## src/rtl/mux_temporal_sel.sv

```systemverilog
// Temporal-select multiplexer: decodes a time-coded select (arrival time or pulse
// width within a gamma cycle) into an input index and captures that word.
// Optional macro MUX_HOLD_LAST_EN keeps y/sel_idx from the last valid capture.
module mux_temporal_sel #(
  parameter int NUM_INPUTS        = 16,
  parameter int BUS_WIDTH         = 8,
  parameter int GAMMA_CYCLE_WIDTH = 16,
  parameter int MODE              = 0
) (
  input  logic                            aclk,
  input  logic                            grst,
  input  logic                            gamma_start,
  input  logic [NUM_INPUTS*BUS_WIDTH-1:0] inputs,
  input  logic                            select_line,
  output logic [BUS_WIDTH-1:0]            y,
  output logic                            y_valid,
  output logic [$clog2(NUM_INPUTS)-1:0]   sel_idx,
  output logic                            no_select,
  output logic                            sel_overflow
);
  localparam int CW = $clog2(GAMMA_CYCLE_WIDTH) + 1;
  localparam int IW = $clog2(NUM_INPUTS);
  localparam logic [CW-1:0] T_LAST = CW'(GAMMA_CYCLE_WIDTH - 1);

  typedef enum logic [1:0] {S_IDLE, S_WAIT, S_PULSE, S_DONE} state_e;

  state_e                   state_q, state_d;
  logic [CW-1:0]            t_q, t_d, w_q, w_d, t_inc, w_inc;
  logic [BUS_WIDTH-1:0]     y_q, y_d;
  logic [IW-1:0]            sel_idx_q, sel_idx_d;
  logic                     y_valid_q, y_valid_d;
  logic                     no_select_q, no_select_d;
  logic                     sel_overflow_q, sel_overflow_d;
  logic                     cap;
  logic [CW-1:0]            cap_k;
  logic [31:0]              cap_k32;
  logic [NUM_INPUTS-1:0][BUS_WIDTH-1:0] words;

  assign words   = inputs;
  assign t_inc   = (t_q == '1) ? t_q : t_q + CW'(1);
  assign w_inc   = (w_q == '1) ? w_q : w_q + CW'(1);
  assign cap_k32 = 32'(cap_k);

  always_comb begin
    state_d        = state_q;
    t_d            = t_q;
    w_d            = w_q;
    y_d            = y_q;
    sel_idx_d      = sel_idx_q;
    y_valid_d      = y_valid_q;
    no_select_d    = no_select_q;
    sel_overflow_d = sel_overflow_q;
    cap            = 1'b0;
    cap_k          = '0;
    if (gamma_start) begin
      state_d        = S_WAIT;
      t_d            = '0;
      w_d            = '0;
      y_valid_d      = 1'b0;
      no_select_d    = 1'b0;
      sel_overflow_d = 1'b0;
`ifndef MUX_HOLD_LAST_EN
      y_d            = '0;
      sel_idx_d      = '0;
`endif
    end else begin
      case (state_q)
        S_WAIT: begin
          if (select_line) begin
            if (MODE == 0) begin
              cap   = 1'b1;
              cap_k = t_q;
            end else begin
              w_d     = CW'(1);
              t_d     = t_inc;
              state_d = S_PULSE;
            end
          end else if (t_q >= T_LAST) begin
            no_select_d = 1'b1;
            state_d     = S_DONE;
          end else begin
            t_d = t_inc;
          end
        end
        S_PULSE: begin
          t_d = t_inc;
          if (!select_line) begin
            cap   = 1'b1;
            cap_k = w_q - CW'(1);
          end else if (t_q >= T_LAST) begin
            // pulse still high at frame end: truncated width is the index
            cap   = 1'b1;
            cap_k = w_q;
          end else begin
            w_d = w_inc;
          end
        end
        default: ;
      endcase
      if (cap) begin
        state_d = S_DONE;
        if (cap_k32 < 32'(NUM_INPUTS)) begin
          y_d       = words[cap_k32[IW-1:0]];
          sel_idx_d = cap_k32[IW-1:0];
          y_valid_d = 1'b1;
        end else begin
          sel_overflow_d = 1'b1;
        end
      end
    end
  end

  always_ff @(posedge aclk or posedge grst) begin
    if (grst) begin
      state_q        <= S_IDLE;
      t_q            <= '0;
      w_q            <= '0;
      y_q            <= '0;
      sel_idx_q      <= '0;
      y_valid_q      <= 1'b0;
      no_select_q    <= 1'b0;
      sel_overflow_q <= 1'b0;
    end else begin
      state_q        <= state_d;
      t_q            <= t_d;
      w_q            <= w_d;
      y_q            <= y_d;
      sel_idx_q      <= sel_idx_d;
      y_valid_q      <= y_valid_d;
      no_select_q    <= no_select_d;
      sel_overflow_q <= sel_overflow_d;
    end
  end

  assign y            = y_q;
  assign y_valid      = y_valid_q;
  assign sel_idx      = sel_idx_q;
  assign no_select    = no_select_q;
  assign sel_overflow = sel_overflow_q;
endmodule

```

## config.mk

```make
export PLATFORM = ihp-sg13g2
export DESIGN_NAME = mux_temporal_sel
export DESIGN_NICKNAME = d
export VERILOG_FILES = /design/src/rtl/mux_temporal_sel.sv
export SDC_FILE = /design/constraint.sdc
export NUM_CORES = 1
export LEC_CHECK = 0
export BUFFER_PORTS_ARGS = -buffer_cell sg13g2_buf_4
export CAP_MARGIN = 25
export CELL_PAD_IN_SITES_DETAIL_PLACEMENT = 1
export CELL_PAD_IN_SITES_GLOBAL_PLACEMENT = 1
export CORE_ASPECT_RATIO = 1.4
export CORE_MARGIN = 20
export CORE_UTILIZATION = 35
export DETAILED_ROUTE_END_ITERATION = 10
export GPL_TIMING_DRIVEN = 0
export PLACE_DENSITY = 0.87
export SETUP_SLACK_MARGIN = 0.02
export SLEW_MARGIN = 10
export SYNTH_ARGS = -nofsm -noshare
export SYNTH_HDL_FRONTEND = slang
export SYNTH_SLANG_ARGS = --single-unit
```

## constraint.sdc

```tcl
create_clock -name aclk -period 2.2 [get_ports aclk]
set_input_delay 0.11 -clock aclk [delete_from_list [all_inputs] [get_ports aclk]]
set_output_delay 0.11 -clock aclk [all_outputs]
set_load 0.01 [all_outputs]
```

==> results.toml, run 1 <==
[placed_design]
dp_slack_ps = 57.7
globalplace.congestion = 0.642
dpl.hpwl_mm = 12.6
port_buffers = 146

[synthesis]
synth_top_area_cell = "dfrbpq_1"
synth_top_area_share_pct = 32.4
syn-num-nets = 347
seq_area_frac_synth_pct = 32.4
synth.distinct_cells = 28
syn_area_per_cell_um2 = 19.0
yosys-top-cells-area = "dfrbpq_1 32%, mux4_1 30%, nor2_1 5.5%"
synthFlopType = "dfrbpq_1"
syn_inst = 215
yosysWarnings = 1
ys_ff_latch = 27
syn-cell-area_um2 = 4080

[cells_and_area]
fin_nets = 517
area.growth.synth_to_final_pct = 57.0
drive_gt1_share_pct = 43.2
diodes = 0

[timing]
skew_ps = 3.43
setup_viol = 0
fin_crit_sh_pct = 90.3
rsz0062_at_grt = "no"
final.setup.tns_ps = 0
fmax_mhz = 503
slew_headroom_pct = 88.9
finalMaxSlewViolations = 0
hold_viol = 0
setup_slack_ps = 213
tightest_slew_ps = 278
min_period_ps = 1990
drv_fanout = 0

[run_status]
outcome = "completed"

[setup_path]
reg2reg_slack_ps = 210
worstSetupEndpointType = "flip-flop"
reg2regPathDepth = 11
worst_ep_required_time_ps = 2260
cp.arrival_ps = 2050
crit_chain = "nand4_1, and2_2, nor2_2, a22oi_1, buf_1, buf_2, buf_1, mux4_1, nor2_1, or3_1, a22oi_1"
slowest_delay_ps = 290
crit_buf_inv = 3
r2r-end = "y[5]$_DFFE_PP0P_"
crit_fanout = 8
crit_start = "t_q[2]$_DFFE_PP0P_"
crit_type = "reg -> reg"
cp.depth = 11
cp-endpoint = "y[5]$_DFFE_PP0P_"
slowest_stage = "nand4_1"
crit_path_start_kind = "flip-flop"
regToRegStartpoint = "t_q[2]$_DFFE_PP0P_"
crit_family = "simple AND/OR/NAND/NOR gates"

[power]
p_leak_nw = 328
vdd_drop_max_mv = 2.04
cellPowerDensity_nw_per_um2 = 181

[clock_network]
clk_path_buf_depth = 2
clkSlewWorstSetupHoldPaths_ps = 50
cts_setup_buffers = 0
cts_hold_buf = 0
cts_made_buffers = 5
clock_latency_ps = 190
cts_resized = 0
htree_levels = 2
cts.sinks = 27
cts_tree = "built"
root_buffer = "buf_4"

[floorplan]
io_pins = 147
chipHeight_um = 168
rows = 33
core_um2 = 11300
initial_utilization_pct = 36.1
die_w_um = 131
dieArea_um2 = 22000
num_tap_cells = 0

[global_routing]
use_metal4_pct = 0
grt_overflow_total = 0
gr-usage-all-layers_pct = 8.79
grt_pass1_wl_mm = 20.5
grt_max_degree = 9
antenna_found_initial = 0
grt_util_metal2_pct = 24.5
gr-max-usage-layer = "Metal2"
grt_pass1_vias = 2552
grt.metal3_usage_pct = 12.3

[drt]
antenna_left = 0
drtIter0Drc = 115
viasPerCell = 5.98
drtPass1Iterations = 4
wl_per_cell_um = 36.7
wl_mm = 14.1
vias = 2297
drc = 0

[hold_path]
hold_path.class = "in -> reg"

[run]
max_cap_viol_count = 0
-- final cells by class --
cell class              instances  area [µm²]
flip-flops and latches         27        1320
inverters                      14        76.2
multi-input cells             157        2450
repair buffers                163        2250
clock inverters                 1        5.44
clock buffers                   5        72.6
plain buffers                  17         240
fillers                       740        4910
-- per-layer routing --
layer / vias up / routed length, µm
Metal1: 1203 / -
Metal2: 1053 / 8160
Metal3: 41 / 5570
Metal4: 0 / 370
Metal5: - / 0
-- registers in the layout, indices dropped and copies added, names as in the netlist --
register      count
sel_overflow      1
w_q               5
state_q           2
y_valid           1
y                 8
no_select         1
t_q               5
sel_idx           4
-- synth_stat cells, drive strengths merged, types with 5 or more instances --
| cell type | n |
|---|---|
| or3 | 8 |
| mux4 | 32 |
| nor2 | 32 |
| a221oi | 8 |
| nand2 | 9 |
| and2 | 5 |
| o21ai | 9 |
| buf | 17 |
| a21oi | 11 |
| dfrbpq | 27 |
| nor2b | 7 |
| inv | 14 |
| xor2 | 5 |
| xnor2 | 5 |
| a22oi | 11 |
-- layout by cell type, fill, tap and decap left out, types with 4 or more instances in the layout --
master,instances
a221oi_1,8
xnor2_1,5
buf_4,153
nand2_1,9
a21oi_1,11
nor2_1,31
a22oi_1,11
or3_1,8
dfrbpq_1,27
mux4_1,32
o21ai_1,9
and2_1,4
nor2b_1,7
buf_2,8
nand4_1,4
buf_1,21
xor2_1,5
inv_1,15
-- tightest hold or removal path, delay by kind of cell --
family          cells  cell delay, ps
compound gates      1              40
buf+inv             2             160
-- metrics by stage --
stage	area, µm²	instances	total power (W)	hold slack (ps)	util, %
after floorplan	4080	215	0.000795	263	-
after global placement	6200	361	0.000969	277	54.8
after detailed placement	6330	378	0.000983	284	55.9
after CTS	6400	384	0.00117	151	56.6
after global routing	6410	384	0.00120	152	56.6
final	6410	384	0.00116	159	56.6
-- report_power, final --
group / switching, W / internal, W / total [W]
clock network: 0.000101 / 0.0000855 / 0.000186
logic: 0.0000939 / 0.000183 / 0.000277
registers: 0.0000105 / 0.000685 / 0.000696
-- how the worst min path moves through the flow --
stage / startpoint / endpoint / slack [ps] / cells past startpoint
2_1_floorplan: select_line / no_select$_DFFE_PP0P_ / 260 / 3
3_3_place_gp: sel_idx[2]$_DFFE_PP0P_ / sel_idx[2]$_DFFE_PP0P_ / 280 / 2
3_5_place_dp: sel_idx[2]$_DFFE_PP0P_ / sel_idx[2]$_DFFE_PP0P_ / 280 / 2
4_1_cts: gamma_start / sel_idx[0]$_DFFE_PP0P_ / 150 / 3
5_1_grt: gamma_start / sel_idx[0]$_DFFE_PP0P_ / 150 / 3
6_report: gamma_start / sel_idx[0]$_DFFE_PP0P_ / 160 / 3
-- logic make-up after synthesis --
group,synth area share (%)
AO/OA/AOI/OAI,10.2
XOR/XNOR,3.55
buffers and inverters,7.73
flip-flops,32.4
multiplexers,29.9
AND/OR/NAND/NOR,16.3
Power figures use the tool's default switching activity.
==> run 2, diff against run 1 <==
Settings changed: GPL_TIMING_DRIVEN 0 to not set.
==> results.toml, run 2 (same netlist as run 1, synthesis figures left out) <==
[run_status]
outcome = "completed"

[power]
power.total_w = 0.00116
p_leak_nw = 338
vdd_drop_max_mv = 2.55
cellPowerDensity_nw_per_um2 = 187

[drt]
drtIter0Drc = 148
wl_metal4_um = 307
wl_metal2_mm = 8.41
drc = 0
dr_wl_metal3_mm = 5.57
drtPass1Iterations = 4
vias = 2339
antenna_left = 0
wl_mm = 14.3
dr.max_layer_used = "Metal4"
wl_per_cell_um = 38.4
viasPerCell = 6.29

[cells_and_area]
layout_common_cells = "151 x buf_4, 32 x mux4_1, 31 x nor2_1"
drive_gt1_share_pct = 42.2
fin_nets = 505
stdcell_count = 372
area.growth.synth_to_final_pct = 52.4
largest_reg_flops = 8
diodes = 0
final_common_cell = "buf_4"

[timing]
fmax_mhz = 507
fin_crit_sh_pct = 89.6
finalMaxSlewViolations = 0
tightest_slew_ps = 460
slew_headroom_pct = 81.6
rsz0062_at_grt = "no"
setup_viol = 0
hold_viol = 0
hold_slack_ps = 44.6
drv_fanout = 0
min_period_ps = 1970
skew_ps = 6.45
final.setup.tns_ps = 0

[floorplan]
chipHeight_um = 168
num_tap_cells = 0
rows = 33
io_pins = 147
initial_utilization_pct = 36.1
dieArea_um2 = 22000
die_w_um = 131
core_um2 = 11300

[hold_path]
hold_path_startpoint = "gamma_start"
hold_path_depth = 2
hold_path.class = "in -> reg"

[setup_path]
regToRegStartpoint = "t_q[1]$_DFFE_PP0P_"
crit_path_start_kind = "flip-flop"
worst_ep_required_time_ps = 2270
reg2regPathDepth = 8
crit_fanout = 8
crit_type = "reg -> reg"
crit_start = "t_q[1]$_DFFE_PP0P_"
worstSetupEndpointType = "flip-flop"
cp.arrival_ps = 2040

[global_routing]
grt_overflow_total = 0
antenna_found_initial = 0
grt_pass1_vias = 2526
grt_pass1_wl_mm = 20.5
gr-usage-all-layers_pct = 8.79
grt_max_degree = 9

[clock_network]
cts_made_buffers = 5
cts_tree = "built"
clk_path_buf_depth = 2
cts.sinks = 27
cts_setup_buffers = 0
cts_hold_buf = 0
clock_latency_ps = 200
clkSlewWorstSetupHoldPaths_ps = 50
cts_resized = 0
htree_levels = 2
root_buffer = "buf_4"

[run]
max_cap_viol_count = 0

[placed_design]
dpl.hpwl_mm = 12.8
dpl.cell_count = 366
port_buffers = 146
globalplace.congestion = 0.658
run 2: cell types whose count changed in the layout (fill, tap and decap cells not counted):
cell / previous run / this run
buf_4: 153 / 151
buf_2: 8 / 3
buf_16: 2 / 0
buf_1: 21 / 18
run 2: cell type report:
class                           instances  area [µm²]
Clock inverter                          1        5.44
Inverter                               14        76.2
Timing Repair Buffer                  168        2300
Fill cell                             747        5090
Clock buffer                            5        72.6
Multi-Input combinational cell        157        2450
Sequential cell                        27        1320
run 2: where the power goes:
part | internal (W) | total (W) | switching [W]
logic | 0.000179 | 0.000277 | 0.0000974
registers | 0.000685 | 0.000696 | 0.0000105
clock network | 0.0000856 | 0.000191 | 0.000106
total | 0.000950 | 0.00116 | 0.000213
run 2: stage by stage:
stage | worst slack (ps) | utilization (%) | cell area, µm²
2_1_floorplan | 665 | - | 4080
3_3_place_gp | 300 | 54.3 | 6150
3_5_place_dp | 244 | 54.3 | 6150
4_1_cts | 226 | 55.0 | 6220
5_1_grt | 77.4 | 55.0 | 6220
6_report | 229 | 55.0 | 6220
run 2: worst paths after layout:
check | end | slack [ps]
worst min register to register | no_select$_DFFE_PP0P_ | 290
worst max register to register | y[6]$_DFFE_PP0P_ | 230
min in group asynchronous | y_valid$_DFFE_PP0P_ | 230
worst min-delay path | sel_overflow$_DFFE_PP0P_ | 40
max in group asynchronous | sel_idx[1]$_DFFE_PP0P_ | 1650
worst max-delay path | y[6]$_DFFE_PP0P_ | 230
run 2: routing by layer:
layer | track usage (%) | up-vias
Metal1 | - | 1180
Metal3 | 11.7 | 63
Metal2 | 25.1 | 1096
Metal5 | 0 | -
Metal4 | 0.192 | 0
run 2: critical path, stage by stage (launching register included):
cell and delay (ps):
dfrbpq_1 250, nand4_1 290, and2_2 200, nor2_2 100, a22oi_1 290, buf_1 250
mux4_1 170, a221oi_1 210, a22oi_1 100
==> run 3, diff against run 2 <==
Settings changed: BUFFER_PORTS_ARGS -buffer_cell sg13g2_buf_4 to not set, CORE_UTILIZATION 35 to 48, DONT_BUFFER_PORTS set to 1, GPL_TIMING_DRIVEN set to 0.
==> results.toml, run 3 (same netlist as run 1, synthesis figures left out) <==
[timing]
tightest_slew_ps = 369
finalMaxSlewViolations = 0
min_period_ps = 2020
slew_headroom_pct = 85.3
fin_crit_sh_pct = 91.7
rsz0062_at_grt = "no"
hold_viol = 0
setup_viol = 0
final.setup.tns_ps = 0
drv_fanout = 0
fmax_mhz = 496
skew_ps = 4.71
hold_slack_ps = 74.9

[clock_network]
clkSlewWorstSetupHoldPaths_ps = 50
cts_tree = "built"
root_buffer = "buf_4"
clock_latency_ps = 200
clk_path_buf_depth = 2
cts.sinks = 27
cts_made_buffers = 5
htree_levels = 2

[drt]
wl_mm = 11.0
antenna_left = 0
drc = 0
viasPerCell = 7.60
drtPass1Iterations = 6
wl_per_cell_um = 45.9
drtIter0Drc = 88
vias = 1824

[global_routing]
grt_overflow_total = 0
antenna_found_initial = 0
grt_pass1_vias = 1954
grt_pass1_wl_mm = 15.4
grt_max_degree = 9
gr-usage-all-layers_pct = 8.33

[power]
seqPwrFrac_pct = 69.7
combPwrFrac_pct = 11.4
p_switching_w = 0.000182
cellPowerDensity_nw_per_um2 = 234
p_int_w = 0.000828
switching_share_pct = 18.0
p_clk_share_pct = 18.9
vdd_drop_max_mv = 2.11
p_leak_nw = 248

[floorplan]
die_w_um = 118
chipHeight_um = 149
num_tap_cells = 0
rows = 28
dieArea_um2 = 17600
initial_utilization_pct = 49.6
io_pins = 147
core_um2 = 8230

[cells_and_area]
register_area_um2 = 1320
final_common_cell = "mux4_1"
fin_nets = 373
multi_input_area_um2 = 2450
largest_reg_flops = 8
layout_common_cells = "32 x mux4_1, 31 x nor2_1, 27 x dfrbpq_1"
drive_gt1_share_pct = 8.33
area.growth.synth_to_final_pct = 5.55
fillers = 531
diodes = 0

[run_status]
outcome = "completed"

[setup_path]
worst_ep_required_time_ps = 2270
crit_start = "t_q[1]$_DFFE_PP0P_"
worstSetupEndpointType = "flip-flop"
regToRegStartpoint = "t_q[1]$_DFFE_PP0P_"
crit_fanout = 8
crit_type = "reg -> reg"
crit_path_start_kind = "flip-flop"
cp.arrival_ps = 2090

[hold_path]
hold_path.class = "in -> reg"
hold_path_startpoint = "gamma_start"

[placed_design]
dpl.hpwl_mm = 9.43
port_buffers = 0
globalplace.congestion = 0.652

[run]
max_cap_viol_count = 0
-- run 3: cell count changes in the layout (fill, tap and decap cells not counted) --
cell / change
buf_4: -143
buf_1: +5
buf_2: +4
buf_16: +2
-- run 3: routing by layer --
metal | part of all wire [%] | global-route usage [%] | vias up | wire length [µm]
Metal1 | - | - | 922 | -
Metal2 | 56 | 22.6 | 870 | 6160
Metal3 | 42 | 12.0 | 32 | 4630
Metal4 | 1.9 | 0.138 | 0 | 214
Metal5 | 0 | 0 | - | 0
-- run 3: critical path, stage by stage, from the launching register on --
cell      delay, ps
dfrbpq_1        230
nand4_1          80
buf_4           110
and2_2          140
nor2_2           80
a22oi_1         100
buf_4           180
buf_8           110
buf_1           310
mux4_1          310
nor2_1           70
or3_1           120
a22oi_1          60
-- run 3: repair_timing --
item | 4_1_cts | 5_1_grt
setup buffers | 0 | 1
resized for setup | 0 | 2
endpoints found under the setup margin | 0 | 7
hold buffers | 0 | 0
-- run 3: path summary, 6_finish.rpt --
kind	end	slack (ps)	cells after the start
setup / recovery	y[6]$_DFFE_PP0P_	180	12
hold / removal	y_valid$_DFFE_PP0P_	70	2
setup reg to reg	y[6]$_DFFE_PP0P_	180	12
hold reg to reg	no_select$_DFFE_PP0P_	330	2
max in group asynchronous	y[3]$_DFFE_PP0P_	1740	3
min in group asynchronous	w_q[4]$_DFFE_PP0P_	320	3
-- run 3: final cells by class --
type / count / area share (%)
multi-input cells: 157 / 56.7
flip-flops and latches: 27 / 30.7
plain buffers: 17 / 5.56
repair buffers: 19 / 3.45
inverters: 14 / 1.77
clock buffers: 5 / 1.68
clock inverters: 1 / 0.126
-- run 3: through the flow --
step | util (%) | power, W | setup WS [ps] | instance area [µm²] | instances
final | 52.4 | 0.00101 | 182 | 4310 | 240
after global routing | 52.4 | 0.00104 | 63.8 | 4310 | 240
after CTS | 52.2 | 0.00102 | 80.2 | 4290 | 239
after detailed placement | 51.2 | 0.000828 | 100 | 4210 | 233
after global placement | 49.6 | 0.000818 | 376 | 4080 | 215
after floorplan | - | 0.000795 | 665 | 4080 | 215
-- run 3: power by group through the flow --
stage | combinational [W] | clock, W | sequential (W)
floorplan | 0.0000883 | 0 | 0.000706
global placement | 0.000105 | 0 | 0.000713
detailed placement | 0.000115 | 0 | 0.000714
CTS | 0.000115 | 0.000197 | 0.000705
global route | 0.000125 | 0.000214 | 0.000705
finish | 0.000116 | 0.000190 | 0.000704
